`config.mk`:
```
export PLATFORM = ihp-sg13g2
export DESIGN_NAME = operand_fetch_stage
export DESIGN_NICKNAME = d
export VERILOG_FILES = /design/src/rtl/operand_fetch_stage.sv
export SDC_FILE = /design/constraint.sdc
export NUM_CORES = 1
export LEC_CHECK = 0
export BUFFER_PORTS_ARGS = -buffer_cell sg13g2_buf_2
export CORE_ASPECT_RATIO = 1.2
export CORE_UTILIZATION = 62
export CTS_CLUSTER_SIZE = 7
export DETAILED_ROUTE_END_ITERATION = 8
export PLACE_DENSITY = 0.88
export SYNTH_ARGS = -nofsm -noshare
export SYNTH_HDL_FRONTEND = slang
export SYNTH_SLANG_ARGS = --single-unit
```
`constraint.sdc`:
```
create_clock -name clk -period 8.35 [get_ports clk]
set_clock_uncertainty 0.05 [all_clocks]
set_input_delay 0.835 -clock clk [delete_from_list [all_inputs] [get_ports clk]]
set_output_delay 0.835 -clock clk [all_outputs]
set_load 0.02 [all_outputs]
```
`src/rtl/operand_fetch_stage.sv`:
```
// Operand fetch stage between decode and execute.
// Drives the register-file read ports, resolves both operands (register file,
// writeback bypass or immediate) and captures them into a valid/ready output
// slot. A per-register scoreboard counts outstanding writes and stalls decode
// on read-after-write hazards.
//
// Ports:
//   clk, rst                   clock (rising edge), async active-high reset
//   in_valid/in_ready          decode handshake
//   in_a1, in_a2, in_use_imm,
//   in_imm, in_dst, in_wr_en,
//   in_op                      decoded instruction fields
//   rf_a1, rf_a2 / rf_rd1,
//   rf_rd2                     register-file read ports
//   wb_we, wb_a3, wb_wd        copy of the register-file write port
//   flush                      squash the instruction held in the output slot
//   out_valid/out_ready        execute handshake
//   out_op1, out_op2, out_dst,
//   out_wr_en, out_op          resolved operands and pass-through fields
module operand_fetch_stage #(
  parameter int unsigned DATA_W = 32,
  parameter int unsigned ADDR_W = 5,
  parameter int unsigned NREG   = 32,
  parameter int unsigned CNT_W  = 2,
  parameter int unsigned OP_W   = 4
) (
  input  logic              clk,
  input  logic              rst,
  input  logic              in_valid,
  output logic              in_ready,
  input  logic [ADDR_W-1:0] in_a1,
  input  logic [ADDR_W-1:0] in_a2,
  input  logic              in_use_imm,
  input  logic [DATA_W-1:0] in_imm,
  input  logic [ADDR_W-1:0] in_dst,
  input  logic              in_wr_en,
  input  logic [OP_W-1:0]   in_op,
  output logic [ADDR_W-1:0] rf_a1,
  output logic [ADDR_W-1:0] rf_a2,
  input  logic [DATA_W-1:0] rf_rd1,
  input  logic [DATA_W-1:0] rf_rd2,
  input  logic              wb_we,
  input  logic [ADDR_W-1:0] wb_a3,
  input  logic [DATA_W-1:0] wb_wd,
  input  logic              flush,
  output logic              out_valid,
  input  logic              out_ready,
  output logic [DATA_W-1:0] out_op1,
  output logic [DATA_W-1:0] out_op2,
  output logic [ADDR_W-1:0] out_dst,
  output logic              out_wr_en,
  output logic [OP_W-1:0]   out_op
);

  localparam logic [CNT_W-1:0] CntMax = {CNT_W{1'b1}};
  localparam logic [CNT_W-1:0] CntOne = CNT_W'(1);
  localparam logic [CNT_W-1:0] CntTwo = CNT_W'(2);

  logic [CNT_W-1:0]  cnt_q [NREG];
  logic [CNT_W-1:0]  cnt_d [NREG];
  logic [NREG-1:0]   inc, dec_wb, dec_fl;

  logic              valid_q;
  logic [DATA_W-1:0] op1_q, op2_q;
  logic [ADDR_W-1:0] dst_q;
  logic              wr_en_q;
  logic [OP_W-1:0]   op_q;

  logic              slot_free, hz1, hz2, dst_full, issue;
  logic [DATA_W-1:0] opnd1, opnd2;

  assign rf_a1 = in_a1;
  assign rf_a2 = in_a2;

  assign slot_free = !valid_q || out_ready;

  // A pending write can be bypassed only when this cycle's writeback retires
  // the sole outstanding write to that register.
  always_comb begin
    hz1   = 1'b0;
    opnd1 = rf_rd1;
    if (cnt_q[in_a1] != '0) begin
      if (cnt_q[in_a1] == CntOne && wb_we && wb_a3 == in_a1) opnd1 = wb_wd;
      else hz1 = 1'b1;
    end
  end

  always_comb begin
    hz2   = 1'b0;
    opnd2 = rf_rd2;
    if (in_use_imm) begin
      opnd2 = in_imm;
    end else if (cnt_q[in_a2] != '0) begin
      if (cnt_q[in_a2] == CntOne && wb_we && wb_a3 == in_a2) opnd2 = wb_wd;
      else hz2 = 1'b1;
    end
  end

  // A full counter frees one slot when the same register is written back this
  // cycle, so the new writer may issue alongside that writeback.
  assign dst_full = in_wr_en && cnt_q[in_dst] == CntMax && !(wb_we && wb_a3 == in_dst);

  assign in_ready = slot_free && !hz1 && !hz2 && !dst_full && !flush;
  assign issue    = in_valid && in_ready;

  // Scoreboard next state; decrements saturate at zero.
  always_comb begin
    for (int unsigned r = 0; r < NREG; r++) begin
      inc[r]    = issue && in_wr_en && (in_dst == ADDR_W'(r));
      dec_wb[r] = wb_we && (wb_a3 == ADDR_W'(r));
      dec_fl[r] = flush && valid_q && wr_en_q && (dst_q == ADDR_W'(r));
      cnt_d[r]  = cnt_q[r];
      if (inc[r]) begin
        if (!dec_wb[r] && !dec_fl[r]) begin
          cnt_d[r] = cnt_q[r] + CntOne;
        end else if (dec_wb[r] && dec_fl[r]) begin
          cnt_d[r] = (cnt_q[r] != '0) ? cnt_q[r] - CntOne : '0;
        end
      end else if (dec_wb[r] && dec_fl[r]) begin
        cnt_d[r] = (cnt_q[r] > CntOne) ? cnt_q[r] - CntTwo : '0;
      end else if (dec_wb[r] || dec_fl[r]) begin
        cnt_d[r] = (cnt_q[r] != '0) ? cnt_q[r] - CntOne : '0;
      end
    end
  end

  always_ff @(posedge clk or posedge rst) begin
    if (rst) begin
      valid_q <= 1'b0;
      op1_q   <= '0;
      op2_q   <= '0;
      dst_q   <= '0;
      wr_en_q <= 1'b0;
      op_q    <= '0;
      for (int unsigned r = 0; r < NREG; r++) cnt_q[r] <= '0;
    end else begin
      cnt_q <= cnt_d;
      if (issue) begin
        valid_q <= 1'b1;
        op1_q   <= opnd1;
        op2_q   <= opnd2;
        dst_q   <= in_dst;
        wr_en_q <= in_wr_en;
        op_q    <= in_op;
      end else if (flush || out_ready) begin
        valid_q <= 1'b0;
      end
    end
  end

  assign out_valid = valid_q;
  assign out_op1   = op1_q;
  assign out_op2   = op2_q;
  assign out_dst   = dst_q;
  assign out_wr_en = wr_en_q;
  assign out_op    = op_q;

endmodule

```
---- After elaboration in Yosys (flattened, before gate mapping) ----
Cells that the tools add are included.
word-level totals
  register bits after elaboration ......... 139
  latch bits .............................. 0
  RAM bits ................................ 0
  bits in read-only memories .............. 0
  input port bits ......................... 160
  output and inout port bits .............. 86
  memories ................................ 0
operators by class
  add/subtract/negate cells ............... 96
  multipliers ............................. 0
  div/mod/pow operators ................... 0
  magnitude comparators ................... 35
  equal/unequal tests ..................... 131
  shift-type cells ........................ 0
  mux-type cells .......................... 245
  bitwise operators ....................... 3
  reduce and logical (&&, ||, !) cells .... 381
operators by type and width
  operator             count
  $mux 2               230
  $eq 5x5->1 const B   48
  $logic_and 1x1->1    175
  $mux 32              5
  $eq 5x4->1 const B   24
  $ne 3x1->1 const B   32
  $reduce_bool 3->1    32
  $logic_not 1->1      70
  $reduce_bool 2->1    35
  $add 2x1->2 const B  32
  $gt 2x1->1 const B   32
  $reduce_and 2->1     32
  $sub 2x1->2 const B  32
  $sub 2x2->2 const B  32
  $eq 5x3->1 const B   12
  $logic_or 1x1->1     34
  $bmux 2 s5           3
  $eq 5x2->1 const B   6
  $ge 6x6->1 const B   3
  $not 5->6            3
  $eq 5x1->1 const B   3
  $eq 5x5->1           3
  $logic_not 5->1      3
  $mux 1               7
  2 further kinds      3

---- Longest topological paths before layout ----
  depth in word-level cells ............... 19
  gate-level depth with buffers ........... 14

---- Least setup slack after synthesis ----
Ideal clock, no wire load.
  kind .................................... input to output
  start ................................... input port in_a1[0]
  end ..................................... output port in_ready
  arrival time ............................ 1.997 ns
  required time ........................... 7.465 ns
  setup slack ............................. 5.468 ns
  stages .................................. 11
  buffers on the path ..................... 4
  cell sequence ........................... buf_8 buf_16 mux2_1 nor3_1 nor4_1 nor4_2 and3_1 nand4_1 buf_4 inv_2 buf_2
on the way
  longest elaborated chain between the ends .. 14
  elaborated cells between the ends (all ways) .. 16
  classes of those cells .................. eq/ne (2); mux (5); bitwise (1); reduce/logical (8)
RTL lines
  element                                    RTL line  source
  from (decl)                                31        input logic [ADDR_W-1:0] in_a1,
  $not 5->6 (implied by the code)            82, 83
  $bmux 2 s5                                 82, 83
  $mux 2 (implied by the code) (2 in a row)  82, 83
  $eq 2x1->1                                 83        if (cnt_q[in_a1] == CntOne && wb_we && wb_a3 == in_a1) opnd1 = wb_wd;
  $logic_and 1x1->1 (2 in a row)             83
  $mux 1                                     83
  $mux 1 *                                   82        if (cnt_q[in_a1] != '0) begin
  $logic_not 1->1 *                          103       assign in_ready = slot_free && !hz1 && !hz2 && !dst_full && !flush;
  $logic_and 1x1->1 * (4 in a row)           103
  to (decl)                                  30        output logic in_ready,
Mark *: on every way between the ends. The rest lies on a longest branch, timed or not. The select of a mux whose other input is x is not followed.

---- Worst setup path after layout ----
  start ................................... input port in_a2[0]
  end ..................................... output port in_ready
on the way
  longest elaborated chain between the ends .. 14
  elaborated cells between the ends (all ways) .. 16
  classes of those cells .................. eq/ne (2); mux (6); bitwise (1); reduce/logical (7)
RTL lines
  element                                    RTL line  source
  from (decl)                                32        input logic [ADDR_W-1:0] in_a2,
  $not 5->6 (implied by the code)            93, 94
  $bmux 2 s5                                 93, 94
  $mux 2 (implied by the code) (2 in a row)  93, 94
  $eq 2x1->1                                 94        if (cnt_q[in_a2] == CntOne && wb_we && wb_a3 == in_a2) opnd2 = wb_wd;
  $logic_and 1x1->1 (2 in a row)             94
  $mux 1                                     94
  $mux 1 *                                   93        end else if (cnt_q[in_a2] != '0) begin
  $mux 1 *                                   91        if (in_use_imm) begin
  $logic_not 1->1 *                          103
  $logic_and 1x1->1 * (3 in a row)           103
Marks and branches as above.

==> qor.txt <==
CP max FO: 8
Die Area: 0.0471 mm^2
Period minus WS final: 4180 ps
Die X: 201 um
Post-Syn Nets: 1467
Share of layout cells above drive strength 1: 0.199
Cell taking the most area after synthesis: dfrbpq_1
Clk sinks: 139
Final Cycle Share: 0.500
Status: finished with violations
Hold_buf cts: 0
Critical path class: input port to output pin
CTS tree: done
CP startpoint kind: input port
Failing checks: max-fanout violations
TNS Setup: 0 ps
Worst skew pair latency: 380 ps
Placed Area: 0.0218 mm^2
Sequential-to-total area share from yosys stat: 0.332
Setup slack after layout: 4170 ps
Critical path arrival: 3290 ps
Pre-CTS setup slack: 4260 ps
P per Cell Area: 120 mW/mm^2
Setup bufs post-CTS: 0
Io pins: 246
RSZ-0062 raised after global routing: false
Remaining antenna violation count after routing: 0
YS warnings: 1
Vias in the first global route: 10818
Setup Viol. Count Final: 0
I/O Buffers: 245
Initial antenna violation count: 0
Cells after synthesis: 1307
Number of synthesized register bits: 139
Root buf cell: buf_8
Max-cap violations: 0
Row cnt: 52
Largest net degree at the start of global routing: 17
Lkg Pwr: 758 nW
Synth top area share: 0.332
Final Instance Area: 0.0234 mm^2
F_max: 239 MHz
Cts bufs inserted: 49
Critical Path RT: 7470 ps
Final wirelength: 57800 um
Synth cell types: 35
GP Congestion: 0.617
Average wire per standard cell: 37.2 um
Post-Syn Area: 0.0205 mm^2
CTS max path bufs: 3
Clk pin slew, worst setup/hold paths: 30 ps
Overall fraction of global-route tracks in use: 0.158
DRC: 0
Headroom to the max-slew limit: 0.556
CP Capture Type: output pin
First-pass GRT wire length: 84100 um
Top cells by count, synth: 226 x mux2_1, 139 x dfrbpq_1, 104 x buf_1, 79 x nand2_1, 75 x nor2_1
Hold Crit Class: flop to flop
Post-CTS Resized: 0
Initial drt markers: 1155
Core Area: 0.0326 mm^2
Dpl hpwl: 43700 um
Initial Utilization: 0.630
Most common cell in the netlist: mux2_1
Overflow after GRT: 0
Slew @ Worst Pin: 1110 ps
Fin. Hold Viols: 0
Top post-synthesis cells by area: dfrbpq_1 33%, mux2_1 20%, mux4_1 4.5%, a22oi_1 3.8%, buf_1 3.7%
Max-fanout violation count: 1
CTS H-tree lvls: 5
Via count: 11678
Initial DRT Pass Iterations: 5
Max VDD drop: 1560 uV
Net count, final: 1705
P&R area growth vs syn: 14.1%
Well Taps: 0
Non-filler instance count after layout: 1554
Cell Count Post-Placement: 1494
Diode count: 0
Die height: 234 um
Top_reg_cell synth: dfrbpq_1
Post-DR vias/cell: 7.51
Slew Limit Fails: 0
Mean Syn Cell Area: 15.7 um^2
area by class of cell:
type	instances	area (um^2)
clock buffer	49	1500
clock inverter	11	59.9
fill	1385	9150
inverter	74	405
multi-input combinational	937	11700
sequential	139	6810
timing repair buffer	344	2940
critical path: stages:
cell and delay, ps:
buf_2 140, buf_1 180, buf_1 190, buf_1 200, buf_1 160, nand2b_1 90, nand3_1 90, nand4_1 90
nand4_1 160, a22oi_1 170, nand4_1 560, inv_2 250, buf_2 160
kinds of logic (layout without fill, tap and decap cells):
group,after synthesis,after routing,synth area share
and+or+nand+nor,451,451,0.203
buffers and inverters,231,478,0.0981
DFF,139,139,0.332
xor gates and xnor gates,28,28,0.0198
AOI/OAI and AO/OA,208,208,0.102
muxes,250,250,0.245
per-layer routing:
layer,routed length [um],global-route usage,vias up
Metal5,279,0,-
Metal2,24600,0.379,5463
Metal1,-,-,5215
Metal3,26200,0.244,951
Metal4,6790,0.0253,49
worst paths after layout:
kind	end	cells past startpoint	slack [ps]	startpoint
worst min register to register	out_op1[22]	1	270	out_op1[22]
worst max-delay path	in_ready	13	4170	in_a2[0]
worst max register to register	out_op2[8]	12	5620	cnt_q[6]
min in group asynchronous	out_op2[10]	2	670	rst
worst min-delay path	out_op1[22]	1	270	out_op1[22]
max in group asynchronous	cnt_q[17]	7	6430	rst
per-stage QoR:
stage	power, W	hold slack [ps]	utilization
2_1_floorplan	0.00166	249	-
3_3_place_gp	0.00191	255	0.671
3_5_place_dp	0.00194	259	0.671
4_1_cts	0.00280	267	0.719
5_1_grt	0.00290	279	0.719
6_report	0.00282	266	0.719
state kept, by name, summed over array words and instances, names as in the netlist:
signal	count
out_op1	32
out_valid	1
out_wr_en	1
out_op2	32
out_op	4
cnt_q	64
out_dst	5
power by group:
group / switching (W) / total (W) / internal, W
Clock: 0.000269 / 0.000842 / 0.000572
Sequential: 0.000121 / 0.00130 / 0.00118
Combinational: 0.000381 / 0.000677 / 0.000295
Total: 0.000772 / 0.00282 / 0.00204
cell usage in the layout, fill, tap and decap left out, types with 2 or more instances in the layout:
| master | n |
|---|---|
| buf_2 | 245 |
| mux2_1 | 226 |
| dfrbpq_1 | 139 |
| buf_1 | 99 |
| inv_1 | 84 |
| nand2_1 | 79 |
| nor2_1 | 75 |
| o21ai_1 | 72 |
| a22oi_1 | 72 |
| nand3_1 | 49 |
| nor3_1 | 45 |
| a21oi_1 | 45 |
| nand2b_1 | 41 |
| and2_1 | 37 |
| buf_8 | 33 |
| nand4_1 | 24 |
| mux4_1 | 24 |
| nor2b_1 | 23 |
| nor4_1 | 23 |
| buf_16 | 16 |
| xnor2_1 | 15 |
| xor2_1 | 13 |
| nor3_2 | 13 |
| a21o_1 | 12 |
| or3_1 | 10 |
| nand3b_1 | 9 |
| and3_1 | 8 |
| or4_1 | 8 |
| a221oi_1 | 7 |
| or2_1 | 3 |
| and4_1 | 2 |
Note: power is estimated with default switching activity, not from simulation.
